File: config.mk
export PLATFORM = asap7
export DESIGN_NAME = nmi2apb_bridge
export DESIGN_NICKNAME = d
export VERILOG_FILES = /design/src/rtl/nmi_apb_pkg.sv /design/src/rtl/nmi_apb_decoder.sv /design/src/rtl/nmi2apb_bridge.sv
export SDC_FILE = /design/constraint.sdc
export NUM_CORES = 1
export LEC_CHECK = 0
export ABC_AREA = 1
export BUFFER_PORTS_ARGS = -buffer_cell BUFx2_ASAP7_75t_R
export CAP_MARGIN = 20
export CORE_ASPECT_RATIO = 0.5
export CORE_MARGIN = 0.5
export CORE_UTILIZATION = 55
export CORNER = TC
export CTS_BUF_LIST = BUFx8_ASAP7_75t_R
export DETAILED_ROUTE_END_ITERATION = 16
export PLACE_DENSITY = 0.95
export REMOVE_ABC_BUFFERS = 1
export SLEW_MARGIN = 20
export SYNTH_ARGS = -nofsm -noshare
export SYNTH_HDL_FRONTEND = slang
export SYNTH_SLANG_ARGS = --single-unit
File: constraint.sdc
# times in ps, capacitances in fF
create_clock -name clk_i -period 725 [get_ports clk_i]
set_clock_uncertainty 15 [all_clocks]
set_input_delay 145 -clock clk_i [delete_from_list [all_inputs] [get_ports clk_i]]
set_output_delay 145 -clock clk_i [all_outputs]
set_load 2 [all_outputs]
File: src/rtl/nmi_apb_pkg.sv
// Shared definitions for the native-memory-interface to APB bridge.
//   apb_state_e : bridge FSM encoding (IDLE, SETUP, ACCESS, RESP).
//   ERR_RDATA   : fill bit for read data returned on a timeout. It is replicated
//                 to the data width, so the result is all-ones.
//   MISS_RDATA  : fill bit for read data returned on a decode miss. It is
//                 replicated to the data width, so the result is all-zeros.
//   clog2       : ceiling log2. clog2(1) = 0 and clog2(2) = 1.
package nmi_apb_pkg;

  typedef enum logic [1:0] {
    IDLE   = 2'd0,
    SETUP  = 2'd1,
    ACCESS = 2'd2,
    RESP   = 2'd3
  } apb_state_e;

  localparam logic ERR_RDATA  = 1'b1;
  localparam logic MISS_RDATA = 1'b0;

  function automatic int clog2(input int value);
    int result;
    result = 0;
    for (int v = value - 1; v > 0; v = v >> 1) begin
      result++;
    end
    return result;
  endfunction

endpackage

File: src/rtl/nmi_apb_decoder.sv
// Address decoder for the APB slave index field.
// The index is addr[SEL_LSB +: SEL_W]. An index below NUM_SLV selects one slave.
// Any higher index is a decode miss, and then no select bit is set.
//   addr   : byte address from the core.
//   select : one-hot slave select (all zero on a miss).
//   hit    : the index names an existing slave.
// This module is purely combinational.
module nmi_apb_decoder
  import nmi_apb_pkg::*;
#(
  parameter int ADDR_W  = 32,
  parameter int NUM_SLV = 4,
  parameter int SEL_LSB = 12
) (
  input  logic [ADDR_W-1:0]  addr,
  output logic [NUM_SLV-1:0] select,
  output logic               hit
);

  localparam int SEL_W = (clog2(NUM_SLV) > 1) ? clog2(NUM_SLV) : 1;

  logic [SEL_W-1:0] idx;
  logic             unused_addr_bits;

  assign idx = addr[SEL_LSB +: SEL_W];

  // Only the index field matters here. Bits outside the field are ignored.
  assign unused_addr_bits = ^addr;

  // NOTE: a default before the loop gives every bit a value on every path,
  // so this block cannot infer a latch.
  always_comb begin
    select = '0;
    for (int k = 0; k < NUM_SLV; k++) begin
      select[k] = (32'(idx) == k);
    end
  end

  // An out-of-range index matches no slave. So "no bit set" is the same as a miss.
  assign hit = |select;

endmodule

File: src/rtl/nmi2apb_bridge.sv
// Registered bridge from the PicoRV32 native memory interface to a multi-slave
// APB fabric.
//   clk_i, rst_ni                 : clock, async active-low reset.
//   mem_valid_i / mem_ready_o     : core request / one-cycle completion pulse.
//   mem_addr_i, mem_wdata_i,
//   mem_wstrb_i                   : request; wstrb == 0 means a read.
//   mem_rdata_o, mem_err_o        : response, valid while mem_ready_o is 1.
//   psel_o, penable_o, pwrite_o,
//   paddr_o, pwdata_o, pstrb_o    : APB master outputs (psel_o is one-hot).
//   pready_i, pslverr_i, prdata_i : per-slave APB responses. Slave k uses
//                                   prdata_i[k*DATA_W +: DATA_W].
// Every output is a flop, so no input reaches an output in the same cycle.
// While the bridge is idle, the APB address, data, strobe and direction
// outputs are held at 0.
module nmi2apb_bridge
  import nmi_apb_pkg::*;
#(
  parameter int ADDR_W  = 32,
  parameter int DATA_W  = 32,
  parameter int NUM_SLV = 4,
  parameter int SEL_LSB = 12,
  parameter int TIMEOUT = 255
) (
  input  logic                      clk_i,
  input  logic                      rst_ni,
  input  logic                      mem_valid_i,
  output logic                      mem_ready_o,
  input  logic [ADDR_W-1:0]         mem_addr_i,
  input  logic [DATA_W-1:0]         mem_wdata_i,
  input  logic [DATA_W/8-1:0]       mem_wstrb_i,
  output logic [DATA_W-1:0]         mem_rdata_o,
  output logic                      mem_err_o,
  output logic [NUM_SLV-1:0]        psel_o,
  output logic                      penable_o,
  output logic                      pwrite_o,
  output logic [ADDR_W-1:0]         paddr_o,
  output logic [DATA_W-1:0]         pwdata_o,
  output logic [DATA_W/8-1:0]       pstrb_o,
  input  logic [NUM_SLV-1:0]        pready_i,
  input  logic [NUM_SLV-1:0]        pslverr_i,
  input  logic [NUM_SLV*DATA_W-1:0] prdata_i
);

  localparam int CNT_W_RAW = clog2(TIMEOUT + 1);
  localparam int CNT_W     = (CNT_W_RAW > 0) ? CNT_W_RAW : 1;

  apb_state_e         state;
  logic [CNT_W-1:0]   wait_cnt;
  logic [NUM_SLV-1:0] dec_select;
  logic               dec_hit;
  logic               sel_ready;
  logic               sel_err;
  logic [DATA_W-1:0]  sel_rdata;
  logic               timeout_hit;

  nmi_apb_decoder #(
    .ADDR_W  (ADDR_W),
    .NUM_SLV (NUM_SLV),
    .SEL_LSB (SEL_LSB)
  ) u_decoder (
    .addr   (mem_addr_i),
    .select (dec_select),
    .hit    (dec_hit)
  );

  // Response mux, keyed by the registered one-hot select. Only the slave we
  // selected can complete or fail the transfer. The other slaves are ignored.
  always_comb begin
    sel_ready = 1'b0;
    sel_err   = 1'b0;
    sel_rdata = '0;
    for (int k = 0; k < NUM_SLV; k++) begin
      if (psel_o[k]) begin
        sel_ready = sel_ready | pready_i[k];
        sel_err   = sel_err   | pslverr_i[k];
        sel_rdata = sel_rdata | prdata_i[k*DATA_W +: DATA_W];
      end
    end
  end

  // The counter holds the number of ACCESS cycles already spent waiting.
  // The abort fires in the ACCESS cycle where TIMEOUT waits have already been
  // seen. So the core gets mem_ready_o TIMEOUT+3 cycles after valid.
  assign timeout_hit = (TIMEOUT != 0) && (wait_cnt == CNT_W'(TIMEOUT));

  // NOTE: every state flop uses non-blocking assignment. All flops in this
  // block read the values from before the edge, whatever order the
  // statements are written in.
  always_ff @(posedge clk_i or negedge rst_ni) begin
    if (!rst_ni) begin
      // NOTE: the datapath holding flops are also outputs, so they are reset
      // too. An asserted reset must drive every output to 0 at once.
      state       <= IDLE;
      wait_cnt    <= '0;
      psel_o      <= '0;
      penable_o   <= 1'b0;
      pwrite_o    <= 1'b0;
      paddr_o     <= '0;
      pwdata_o    <= '0;
      pstrb_o     <= '0;
      mem_ready_o <= 1'b0;
      mem_rdata_o <= '0;
      mem_err_o   <= 1'b0;
    end else begin
      case (state)
        IDLE: begin
          if (mem_valid_i) begin
            if (dec_hit) begin
              psel_o   <= dec_select;
              pwrite_o <= |mem_wstrb_i;
              paddr_o  <= mem_addr_i;
              pwdata_o <= mem_wdata_i;
              pstrb_o  <= mem_wstrb_i;
              wait_cnt <= '0;
              state    <= SETUP;
            end else begin
              // Decode miss: answer the core directly. No APB cycle is started.
              mem_ready_o <= 1'b1;
              mem_rdata_o <= {DATA_W{MISS_RDATA}};
              mem_err_o   <= 1'b1;
              state       <= RESP;
            end
          end
        end

        SETUP: begin
          penable_o <= 1'b1;
          state     <= ACCESS;
        end

        ACCESS: begin
          if (sel_ready) begin
            psel_o      <= '0;
            penable_o   <= 1'b0;
            mem_ready_o <= 1'b1;
            mem_rdata_o <= pwrite_o ? '0 : sel_rdata;
            mem_err_o   <= sel_err;
            state       <= RESP;
          end else if (timeout_hit) begin
            psel_o      <= '0;
            penable_o   <= 1'b0;
            mem_ready_o <= 1'b1;
            mem_rdata_o <= {DATA_W{ERR_RDATA}};
            mem_err_o   <= 1'b1;
            state       <= RESP;
          end else if (wait_cnt != {CNT_W{1'b1}}) begin
            // Saturate rather than wrap. This matters when the timeout is disabled.
            wait_cnt <= wait_cnt + CNT_W'(1);
          end
        end

        RESP: begin
          mem_ready_o <= 1'b0;
          mem_rdata_o <= '0;
          mem_err_o   <= 1'b0;
          pwrite_o    <= 1'b0;
          paddr_o     <= '0;
          pwdata_o    <= '0;
          pstrb_o     <= '0;
          state       <= IDLE;
        end

        default: state <= IDLE;
      endcase
    end
  end

endmodule

[Yosys cells after proc, flatten, opt, wreduce, memory -nomap -nowiden]
Cells that the tools add are included.
Operators by class
  muxes and demuxes: 56
  bitwise logic cells: 9
  reduce and logical (&&, ||, !) cells: 14
  add/sub/neg operators: 1
  equal/unequal tests: 15
Operators by type and width (count)
  32-bit two-way mux: 13
  32-bit case mux with 2 select lines: 2
  32-bit OR: 3
  32-bit case mux with 3 select lines: 1
  8-bit two-way mux: 5
  4-bit two-way mux: 6
  1-bit two-way mux: 17
  4-bit case mux with 2 select lines: 2
  8-bit case mux with 2 select lines: 1
  2-bit != test, second input constant: 6
  8-bit by 1-bit adder with 8-bit output, second input constant: 1
  2-bit == test, second input constant: 4
  8-bit == test, second input constant: 1
  2-bit two-way mux: 4
  8-bit != test, second input constant: 1
  2-bit case mux with 4 select lines: 1
  4-bit AND reduction: 2
  4-bit OR reduction: 2
  1-bit OR: 6
  1-bit case mux with 3 select lines: 2
  6-bit AND reduction: 1
  2-bit nonzero test: 3
  2-bit by 1-bit == test with 1-bit output, second input constant: 2
  2-bit logical NOT: 2
  other kinds (5): 7
Storage, ports and cells
  input port bits: 207
  register bits after elaboration: 118
  logic and storage cells: 106

[Logic depth before layout (Yosys ltp)]
Gate-level depths: netlist of the first run.
  depth after elaboration: 10
  mapped depth: 9
  depth with buffers taken out: 9

[Modules after synthesis]
Synthesis of the first run repeated with hierarchy kept, for this count alone.
Second synthesis, totals
  cells, all modules: 753
  area total of the unflattened synthesis: 103.722 um^2
Modules (own cells, without submodules)
  nmi2apb_bridge: cells an instance 745, area an instance 103.139 um^2, instances 1
  nmi_apb_decoder: cells an instance 8, area an instance 0.583 um^2, instances 1

[Worst setup path before layout of the first run]
OpenSTA, ideal clock, no wires.
  path kind: in2reg
  start: input pready_i[1]
  end: register mem_rdata_o[0]
  required time: 686.0 ps
  buffers on the path: 1
  cell stages on the path: 7
  data arrival time: 299.6 ps
  setup slack: 386.4 ps
  path through: NAND2x1 -> NAND3x1 -> NOR2x2 -> AOI21x1 -> INVx4 -> BUFx12f -> AOI21x1
Between the ends
  word-level cells in the longest chain between the ends: 8
  elaborated cells between the ends (all ways): 10
Ends and longest elaborated chain
  from (decl): RTL line nmi2apb_bridge.sv:39  | input logic [NUM_SLV-1:0] pready_i,
  1-bit OR (*): RTL line nmi2apb_bridge.sv:74  | sel_ready = sel_ready | pready_i[k];
  1-bit two-way mux (*): RTL line nmi2apb_bridge.sv:73  | if (psel_o[k]) begin
  1-bit OR: RTL line nmi2apb_bridge.sv:74
  1-bit two-way mux (*): RTL line nmi2apb_bridge.sv:73
  1-bit OR: RTL line nmi2apb_bridge.sv:74
  1-bit two-way mux (*): RTL line nmi2apb_bridge.sv:73
  3-bit != test (no line) / 32-bit two-way mux (equally long branches)
  4-bit AND reduction (no line) / 32-bit case mux with 3 select lines (equally long branches)
  to (signal assigned): RTL line nmi2apb_bridge.sv:119  | mem_rdata_o <= {DATA_W{MISS_RDATA}};
  to (signal assigned): RTL line nmi2apb_bridge.sv:136  | mem_rdata_o <= pwrite_o ? '0 : sel_rdata;
  to (signal assigned): RTL line nmi2apb_bridge.sv:143  | mem_rdata_o <= {DATA_W{ERR_RDATA}};
  to (decl): RTL line nmi2apb_bridge.sv:31  | output logic [DATA_W-1:0] mem_rdata_o,
Mark *: on every way between the ends. The rest lies on a longest branch, timed or not.
A chain may end at the register's enable or synchronous reset.

[Final worst setup path of the first run]
  start: register psel_o[0]
  end: output psel_o[0]
RTL lines
  from (decl): RTL line nmi2apb_bridge.sv:33  | output logic [NUM_SLV-1:0] psel_o,
  from (signal assigned): RTL line nmi2apb_bridge.sv:109  | psel_o <= dec_select;
No word-level cell between the ends.

==> flow_metrics.tcl, run 1 <==
set metrics [dict create \
    synthArstFlopShare 1.00 \
    critPathKind "reg2out" \
    status "complete, no violations" \
    synth_xor_area_frac 0 \
    grt_usage 0.139 \
    grt_max_degree 40 \
    cp_num_cells 2 \
    hp-class "reg2reg" \
    syn_area_per_cell_um2 0.151 \
    drtIter0Drc 151 \
    placedCellCount 1085 \
    drc 0 \
    crit_start "psel_o[0]" \
    endpoint_kind "output port" \
    worst_slack_ps 283 \
    die_y_um 10.2 \
    finalHoldViolCount 0 \
    yosysSeqAreaShare 0.481 \
    fin_crit_sh 0.610 \
    cap_viol_max_count 0 \
    crit_slowest_cell "INVx2" \
    syn-instance-count 616 \
    wl_per_cell_um 1.97 \
    cts_root_buf "BUFx8" \
    fp.dieW_um 19.4 \
    timing.rr.end "mem_rdata_o[20]" \
    synth_compound_area_frac 0.314 \
    place_congestion 0.585 \
    p_leak_nw 99.1 \
    clock-sinks 118 \
    finalSetupViolCount 0 \
    path_delay_family "buffers and inverters" \
    max_freq_mhz 2260 \
    area_growth_pct 35.0 \
    routed_via_density 6.89 \
    rsz0062_at_grt "no" \
    timing.rr.start "psel_o[1]" \
    grt_pass1_wl_um 3530 \
    fp-row-count 33 \
    dieArea_um2 198 \
    crit_chain "INVx2, BUFx2" \
    fin_area_um2 125 \
    htreeDepth 4 \
    critical-path-max-stage-delay_ps 98 \
    cts_resized 0 \
    dp_hpwl_um 1670 \
    crit_arrival_ps 282 \
    reg2reg_slack_ps 311 \
    finalSetupTns_ps 0 \
    insertion_delay_ps 61 \
    synthSimpleGateAreaFrac 0.106 \
    synth_top_cells_by_area "DFFASRHQNx1 (48%), AOI22x1 (11%), AOI21x1 (9.8%), AO22x1 (9.7%), INVx1 (5.8%)" \
    drv_slew 0 \
    cp_max_fo 36 \
    cts_setup_buffers 0 \
    placed_area_um2 121 \
    start_util 0.570 \
    crit_path_start_kind "flip-flop" \
    cp_num_buf_inv 2 \
    synthAdderAreaFrac 0 \
    ys_ff_latch 118 \
    synth_top_area_share 0.481 \
    reg2reg_depth 7 \
    tightest_slew_ps 223 \
    drt_wl_total_um 2200 \
    crit_required_ps 565 \
    cts_tree "built" \
    power_uw 382 \
    grt-ovfl-total 0 \
    synth_top_cell_by_area "DFFASRHQNx1" \
    yosys_warnings 1 \
    fin_hold_ws_ps 42.1 \
    path_clk_slew_ps 16 \
    final_cell_count_no_fill 1117 \
    nets 1245 \
    drt-pass1-iter-count 4 \
    yosysUniqueCellTypes 23 \
    syn-cell-area_um2 93.0 \
    clock_path_buffers 2 \
    port_buffers 314 \
    cts_buffers 17 \
    ir_drop_mv 1.48 \
    layout-drive-gt1-share 0.356 \
    crit_end "psel_o[0]" \
    cts_hold_buffers 0 \
    slew_headroom 0.305 \
    place_ws_ps 264 \
    synth_comb_area_leader "compound AO/OA/AOI/OAI gates" \
    fin_crit_ps 442 \
    antenna_left 0 \
    vias 7691 \
    diodes 0 \
    num_io_pins 315 \
    core-area_um2 163 \
    synth_ff_type "DFFASRHQNx1" \
    utilization 0.769 \
    grt_pass1_vias 7572 \
    power.density_nw_per_um2 3040 \
]
Yosys cell counts (all sizes together), types with 3 or more instances:
cell         n
AND2         3
AOI21       78
OAI21        7
NAND2       47
NAND3        3
OA21         4
AOI22       67
AND3         5
AO22        69
INV        131
NOR2        45
BUF         35
DFFASRHQN  118
worst register-to-register path: stages (launching register included):
cell	delay [ps]
DFFASRHQNx1	60
INVx2	90
NAND2x1	41
NAND3x1	41
NOR2x2	31
AOI21x1	31
INVx4	39
AOI21x1	44
cell usage in the layout, fill, tap and decap left out, drive strengths merged, types with 3 or more instances in the layout:
cell type  instances
BUF              339
OA21               4
OAI21              7
TIEHI            118
NAND3              3
AOI21             78
DFFASRHQN        118
INV              144
AND3               5
AOI22             67
NAND2             47
AND2               3
NOR2              45
AO22              69
worst min path at each step:
stage | startpoint | to | slack [ps] | depth (start not counted)
after CTS | mem_err_o | mem_err_o | 43 | 1
after global placement | mem_ready_o | mem_ready_o | 42 | 1
after global routing | mem_rdata_o[28] | mem_rdata_o[28] | 44 | 1
after detailed placement | mem_rdata_o[24] | mem_rdata_o[24] | 43 | 1
after floorplan | mem_ready_o | mem_ready_o | 40 | 1
final | mem_rdata_o[4] | mem_rdata_o[4] | 42 | 1
logic make-up (layout without fill, tap and decap cells):
| kind of cell | after synthesis | after routing |
|---|---|---|
| compound gates | 226 | 226 |
| buf+inv | 166 | 484 |
| flops | 118 | 118 |
| other cells | 1 | 118 |
| simple gates | 105 | 105 |
where the power goes:
part           leakage, nW  total, mW  internal (mW)  switching [mW]
Sequential            20.6      0.149          0.147         0.00185
Clock                 5.74      0.180         0.0934          0.0869
Combinational         72.8     0.0530         0.0247          0.0282
registers in the layout (all words and copies together), names as in the netlist:
name         flops
mem_ready_o      1
wait_cnt         8
paddr_o         32
state            2
psel_o           4
pwrite_o         1
pwdata_o        32
mem_rdata_o     32
mem_err_o        1
pstrb_o          4
penable_o        1
metal layers:
layer,GRT usage,vias up,wire (um),part of all wire
M2,0.295,3987,669,0.30
M6,0,0,0,0
M5,0.0468,0,115,0.052
M3,0.296,733,1110,0.50
M7,0,-,0,0
M4,0.0409,180,305,0.14
M1,-,2791,-,-
layout make-up:
type | count | area [um2]
sequential | 118 | 44.7
fill | 745 | 37.6
tie | 118 | 5.16
timing repair buffer | 321 | 24.0
inverter | 131 | 5.95
clock buffer | 18 | 3.15
multi-input combinational | 331 | 39.1
clock inverter | 14 | 1.44
tap | 66 | 1.92
(Power assumes the default switching activity.)
==> inputs of run 2 (changes only) <==
--- a/config.mk
+++ b/config.mk
@@ -5,16 +5,16 @@
 export SDC_FILE = /design/constraint.sdc
 export NUM_CORES = 1
 export LEC_CHECK = 0
-export ABC_AREA = 1
+export ABC_AREA = 0
 export BUFFER_PORTS_ARGS = -buffer_cell BUFx2_ASAP7_75t_R
 export CAP_MARGIN = 20
 export CORE_ASPECT_RATIO = 0.5
 export CORE_MARGIN = 0.5
-export CORE_UTILIZATION = 55
+export CORE_UTILIZATION = 50
 export CORNER = TC
 export CTS_BUF_LIST = BUFx8_ASAP7_75t_R
 export DETAILED_ROUTE_END_ITERATION = 16
-export PLACE_DENSITY = 0.95
+export PLACE_DENSITY = 0.93
 export REMOVE_ABC_BUFFERS = 1
 export SLEW_MARGIN = 20
 export SYNTH_ARGS = -nofsm -noshare
==> constraint.sdc (replaced) <==
# times in ps, capacitances in fF
create_clock -name clk_i -period 450 [get_ports clk_i]
set_clock_uncertainty 15 [all_clocks]
set_input_delay 90 -clock clk_i [delete_from_list [all_inputs] [get_ports clk_i]]
set_output_delay 90 -clock clk_i [all_outputs]
set_load 2 [all_outputs]
==> run 2 against run 1 <==
Compared with the run above:
- non-clock buffer count up 6
- synthesized cell count is 13% lower
- sequential share of layout area is 2.4 points higher
- register-to-register slack worse by 230 ps
- routed wire length fell by 7.0%
- largest power group is now combinational logic
- worst hold slack worse by 15 ps
- cell count fell by 7.2%
- largest cell class unchanged
- die area increased by 0.91%
- sequential power rose to 3.9 times the previous value
- combinational power rose to 17 times the previous value
- power grew to 4.6 times the previous value
==> flow_metrics.tcl, run 2 <==
set metrics [dict create \
    synth_top_area_share 0.524 \
    post-synth-top-count-cell "DFFASRHQNx1" \
    final_cell_count_no_fill 1037 \
    layout_common_cells "BUFx2 (313), DFFASRHQNx1 (118), TIEHIx1 (118)" \
    synth_common_cells "DFFASRHQNx1 (118), INVx1 (116), AO22x1 (105), NAND2x1 (36), BUFx2 (35)" \
    p_sw_frac 0.406 \
    power_mw 1.77 \
    drc 0 \
    synth_xor_area_frac 0.00188 \
    layout-drive-gt1-share 0.382 \
    num_io_pins 315 \
    cts_root_buf "BUFx8" \
    fp.dieW_um 19.5 \
    die_y_um 10.2 \
    syn-cell-area_um2 85.4 \
    cp_num_buf_inv 0 \
    yosysSeqAreaShare 0.524 \
    yosys_warnings 1 \
    grt-ovfl-total 0 \
    finalSetupTns_ps 0 \
    nets 1163 \
    clock_path_buffers 2 \
    place_congestion 0.598 \
    crit_chain "NAND2x1, OR3x1, AND2x2, AOI22x1" \
    timing.rr.start "state[0]" \
    reg2reg_depth 4 \
    crit_start "state[0]" \
    p_clk_frac 0.166 \
    fp-row-count 34 \
    synth_ff_type "DFFASRHQNx1" \
    ys_ff_latch 118 \
    cts_tree "built" \
    cap_viol_max_count 0 \
    yosysUniqueCellTypes 29 \
    p_seq_frac 0.333 \
    tightest_slew_ps 202 \
    rsz0062_at_grt "no" \
    start_util 0.505 \
    internal-power_mw 1.05 \
    insertion_delay_ps 61 \
    finalSetupViolCount 0 \
    fin_crit_sh 0.814 \
    antenna_left 0 \
    crit_path_start_kind "flip-flop" \
    finalHoldViolCount 0 \
    syn-instance-count 533 \
    dieArea_um2 199 \
    wl_per_cell_um 1.97 \
    p_comb_frac 0.501 \
    critical-path-max-stage-delay_ps 99 \
    port_buffers 314 \
    synth_top_cell_by_area "DFFASRHQNx1" \
    grt_pass1_vias 7098 \
    path_delay_family "simple AND/OR/NAND/NOR gates" \
    slew_headroom 0.367 \
    layout_commonest_cell "BUFx2" \
    cp_num_cells 4 \
    hp-class "in2async" \
    diodes 0 \
    crit_slowest_cell "DFFASRHQNx1" \
    timing.rr.end "mem_rdata_o[20]" \
    reg2reg_slack_ps 84 \
    cp_max_fo 33 \
    ir_drop_mv 4.05 \
    synth_compound_area_frac 0.296 \
    grt_pass1_wl_um 3220 \
    critPathKind "reg2reg" \
    core-area_um2 169 \
    placedCellCount 1005 \
    synthArstFlopShare 1.00 \
    cts_buffers 17 \
    routed_via_density 6.95 \
    vias 7204 \
    synth_comb_area_leader "compound AO/OA/AOI/OAI gates" \
    cts_resized 0 \
    utilization 0.696 \
    drt-pass1-iter-count 4 \
    crit_required_ps 469 \
    synthSimpleGateAreaFrac 0.0745 \
    clock-sinks 118 \
    synthAdderAreaFrac 0 \
    p_leak_nw 74.5 \
    area_growth_pct 37.8 \
    grt_usage 0.126 \
    drtIter0Drc 268 \
    cts_hold_buffers 0 \
    htreeDepth 4 \
    cts_setup_buffers 0 \
    grt_max_degree 72 \
    synth_top_cells_by_area "DFFASRHQNx1 (52%), AO22x1 (16%), INVx1 (5.9%), AO221x1 (5.6%), AOI22x1 (5.6%)" \
    reg.largest.list "mem_rdata_o (32), paddr_o (32), pwdata_o (32)" \
    power.density_nw_per_um2 15000 \
    syn_area_per_cell_um2 0.160 \
    status "complete, no violations" \
    path_clk_slew_ps 16 \
    p_switching_uw 718 \
    drt_wl_total_um 2040 \
    dp_hpwl_um 1540 \
    crit_end "mem_rdata_o[20]" \
    crit_arrival_ps 386 \
    endpoint_kind "flip-flop" \
    fin_hold_ws_ps 26.8 \
    max_freq_mhz 2730 \
    drv_slew 0 \
    fin_crit_ps 366 \
]
-- run 2: layout make-up --
| cell class | count | area [um2] |
|---|---|---|
| sequential | 118 | 44.7 |
| multi-input combinational | 257 | 31.8 |
| inverter | 117 | 5.15 |
| fill | 820 | 51.4 |
| clock inverter | 13 | 1.40 |
| clock buffer | 19 | 3.32 |
| tie | 118 | 5.16 |
| timing repair buffer | 327 | 24.1 |
| tap | 68 | 1.98 |
-- run 2: through the flow --
stage / cell area (um2) / setup slack, ps
after floorplan: 86.9 / 22.3
after global placement: 113 / 97.4
after detailed placement: 113 / 94.2
after CTS: 118 / 94.5
after global routing: 118 / 78.1
final: 118 / 83.6
-- run 2: power groups by stage --
| stage | registers, mW | logic [mW] | clock network (mW) |
|---|---|---|---|
| floorplan | 0.583 | 0.603 | 0 |
| finish | 0.588 | 0.886 | 0.294 |
| global route | 0.596 | 0.930 | 0.307 |
| global placement | 0.591 | 0.868 | 0 |
| CTS | 0.589 | 0.887 | 0.297 |
| detailed placement | 0.595 | 0.884 | 0 |
-- run 2: worst min-delay path by stage --
stage                            to  cells after the start
CTS                    pwdata_o[25]                      2
floorplan                 mem_err_o                      1
finish                  pwdata_o[5]                      1
global placement    mem_rdata_o[10]                      1
global route            pwdata_o[5]                      1
detailed placement  mem_rdata_o[10]                      1
-- run 2: cell families (layout without fill, tap and decap cells) --
family / count (synthesis) / count (layout)
buffers and inverters: 157 / 476
AO/OA/AOI/OAI: 189 / 189
other: 1 / 118
XOR/XNOR: 1 / 1
AND/OR/NAND/NOR: 67 / 67
flip-flops: 118 / 118
-- run 2: per-layer routing --
layer / up-vias / part of all wire / track usage / wire length [um]
M7: - / 0 / 0 / 0
M6: 0 / 0 / 0 / 0
M5: 4 / 0.071 / 0.0547 / 146
M4: 215 / 0.13 / 0.0420 / 257
M3: 653 / 0.49 / 0.262 / 1000
M2: 3717 / 0.31 / 0.261 / 639
M1: 2615 / - / - / -
==> inputs of run 3 (changes only) <==
--- a/config.mk
+++ b/config.mk
@@ -5,16 +5,16 @@
 export SDC_FILE = /design/constraint.sdc
 export NUM_CORES = 1
 export LEC_CHECK = 0
-export ABC_AREA = 0
+export ABC_AREA = 1
 export BUFFER_PORTS_ARGS = -buffer_cell BUFx2_ASAP7_75t_R
 export CAP_MARGIN = 20
 export CORE_ASPECT_RATIO = 0.5
 export CORE_MARGIN = 0.5
-export CORE_UTILIZATION = 50
+export CORE_UTILIZATION = 46
 export CORNER = TC
 export CTS_BUF_LIST = BUFx8_ASAP7_75t_R
 export DETAILED_ROUTE_END_ITERATION = 16
-export PLACE_DENSITY = 0.93
+export PLACE_DENSITY = 0.89
 export REMOVE_ABC_BUFFERS = 1
 export SLEW_MARGIN = 20
 export SYNTH_ARGS = -nofsm -noshare
==> constraint.sdc (replaced) <==
# times in ps, capacitances in fF
create_clock -name clk_i -period 300 [get_ports clk_i]
set_clock_uncertainty 15 [all_clocks]
set_input_delay 60 -clock clk_i [delete_from_list [all_inputs] [get_ports clk_i]]
set_output_delay 60 -clock clk_i [all_outputs]
set_load 2 [all_outputs]
==> run 3 against run 2 <==
Compared with the run above:
- power decreased by 49%
- via count grew 6.3%
- clock-buffer cell count fell by 1
- register-to-register slack worse by 73 ps
- worst setup slack got worse by 76 ps
- routed wire length rose by 9.9%
- sequential cell count did not move
- worst hold slack got worse by 23 ps
- sequential share of layout area fell by 3.3 points
- critical path depth down 1
- non-clock buffer count grew 27
- global-route usage shrank 0.86 points
==> flow_metrics.tcl, run 3 (synthesized netlist as in run 1, its figures left out) <==
set metrics [dict create \
    status "complete, no violations" \
    whs_endpoint "paddr_o[16]" \
    clock_path_buffers 2 \
    drt-pass1-iter-count 4 \
    fillCellCount 954 \
    start_util 0.465 \
    nets 1280 \
    reg2reg_depth 7 \
    grt_usage 0.117 \
    reg.largest.list "mem_rdata_o (32), paddr_o (32), pwdata_o (32)" \
    core-area_um2 200 \
    die_y_um 11.1 \
    place_ws_ps 8.33 \
    routed_via_density 6.60 \
    grt_pass1_wl_um 3570 \
    fp-row-count 37 \
    tightest_slew_ps 127 \
    area_growth_pct 38.7 \
    finalSetupTns_ps 0 \
    regArea_um2 44.7 \
    m3WireLength_um 1130 \
    diodes 0 \
    min_from "mem_addr_i[16]" \
    ir_drop_mv 2.85 \
    p_leak_nw 107 \
    vias 7657 \
    hp-class "in2reg" \
    finalSetupViolCount 0 \
    num_io_pins 315 \
    grt-ovfl-total 0 \
    holdPathStages 2 \
    layout-drive-gt1-share 0.375 \
    timing.rr.end "pwdata_o[26]" \
    drc 0 \
    cts_buffers 17 \
    layout_commonest_cell "BUFx2" \
    cts_tree "built" \
    insertion_delay_ps 63 \
    cp_max_fo 35 \
    layout_common_cells "BUFx2 (319), INVx1 (126), DFFASRHQNx1 (118), TIEHIx1 (118), AOI21x1 (78)" \
    fin_area_um2 129 \
    drtIter0Drc 175 \
    place_congestion 0.581 \
    worst_slack_ps 7.78 \
    final_cell_count_no_fill 1160 \
    crit_required_ps 225 \
    fin_crit_ps 292 \
    dp_hpwl_um 1710 \
    antenna_left 0 \
    placedCellCount 1113 \
    wl_m4_um 261 \
    reg2reg_slack_ps 10 \
    cap_viol_max_count 0 \
    wl_m2_um 730 \
    timing.rr.start "state[1]" \
    endpoint_kind "output port" \
    grt_max_degree 42 \
    crit_path_start_kind "flip-flop" \
    multi_input_area_um2 39.1 \
    max_freq_mhz 3420 \
    grt_pass1_vias 7597 \
    clock-sinks 118 \
    htreeDepth 4 \
    wl_per_cell_um 1.94 \
    placed_area_um2 123 \
    path_clk_slew_ps 17 \
    drt_wl_total_um 2250 \
    critPathKind "reg2out" \
    crit_arrival_ps 217 \
    port_buffers 314 \
    fin_hold_ws_ps 3.56 \
    drv_slew 0 \
    finalHoldViolCount 0 \
    cts_root_buf "BUFx8" \
    fin_crit_sh 0.974 \
    dieArea_um2 233 \
    slew_headroom 0.604 \
    fp.dieW_um 21.1 \
    power.density_nw_per_um2 7020 \
]
[run 3: repair_timing]
action                                 CTS  global route
pin swaps                                0             1
setup endpoints to repair                4            32
gates cloned                             0             3
endpoints found under the hold margin    6             7
gates resized for setup                 16            10
hold buffers                             1             7
setup buffers                            0             4
[run 3: area by class of cell]
class / instances / area share
Clock buffer: 18 / 0.0244
Sequential cell: 118 / 0.347
Tie cell: 118 / 0.0400
Clock inverter: 14 / 0.00814
Inverter: 131 / 0.0464
Timing Repair Buffer: 354 / 0.213
Multi-Input combinational cell: 331 / 0.303
Timing Repair inverter: 2 / 0.00136
Tap cell: 74 / 0.0167
[run 3: worst max path at each step]
stage	start	end	slack [ps]
finish	psel_o[1]	psel_o[1]	8
global route	psel_o[1]	psel_o[1]	-5
CTS	psel_o[1]	psel_o[1]	0.6
detailed placement	state[1]	mem_rdata_o[24]	8
global placement	state[1]	mem_rdata_o[10]	16
floorplan	psel_o[0]	mem_err_o	-142
[run 3: worst max-delay path: stages, from the launching register on]
cell and delay, ps:
DFFASRHQNx1 61, INVx2 16, BUFx10 36, BUFx2 32
[run 3: power breakdown]
part           total [mW]  internal, mW  switching (mW)
clock               0.417         0.220           0.196
sequential          0.359         0.355         0.00430
combinational       0.130        0.0611          0.0684
total               0.905         0.636           0.269
[run 3: through the flow]
| stage | util | power [mW] |
|---|---|---|
| CTS | 0.637 | 0.907 |
| floorplan | - | 0.408 |
| detailed placement | 0.614 | 0.494 |
| global placement | 0.614 | 0.493 |
| global route | 0.644 | 0.933 |
| finish | 0.644 | 0.905 |
[run 3: layer usage]
metal | vias to the layer above | GRT usage
M2 | 3966 | 0.248
M5 | 4 | 0.0432
M4 | 219 | 0.0454
M1 | 2861 | -
M3 | 607 | 0.240
M7 | - | 0
M6 | 0 | 0
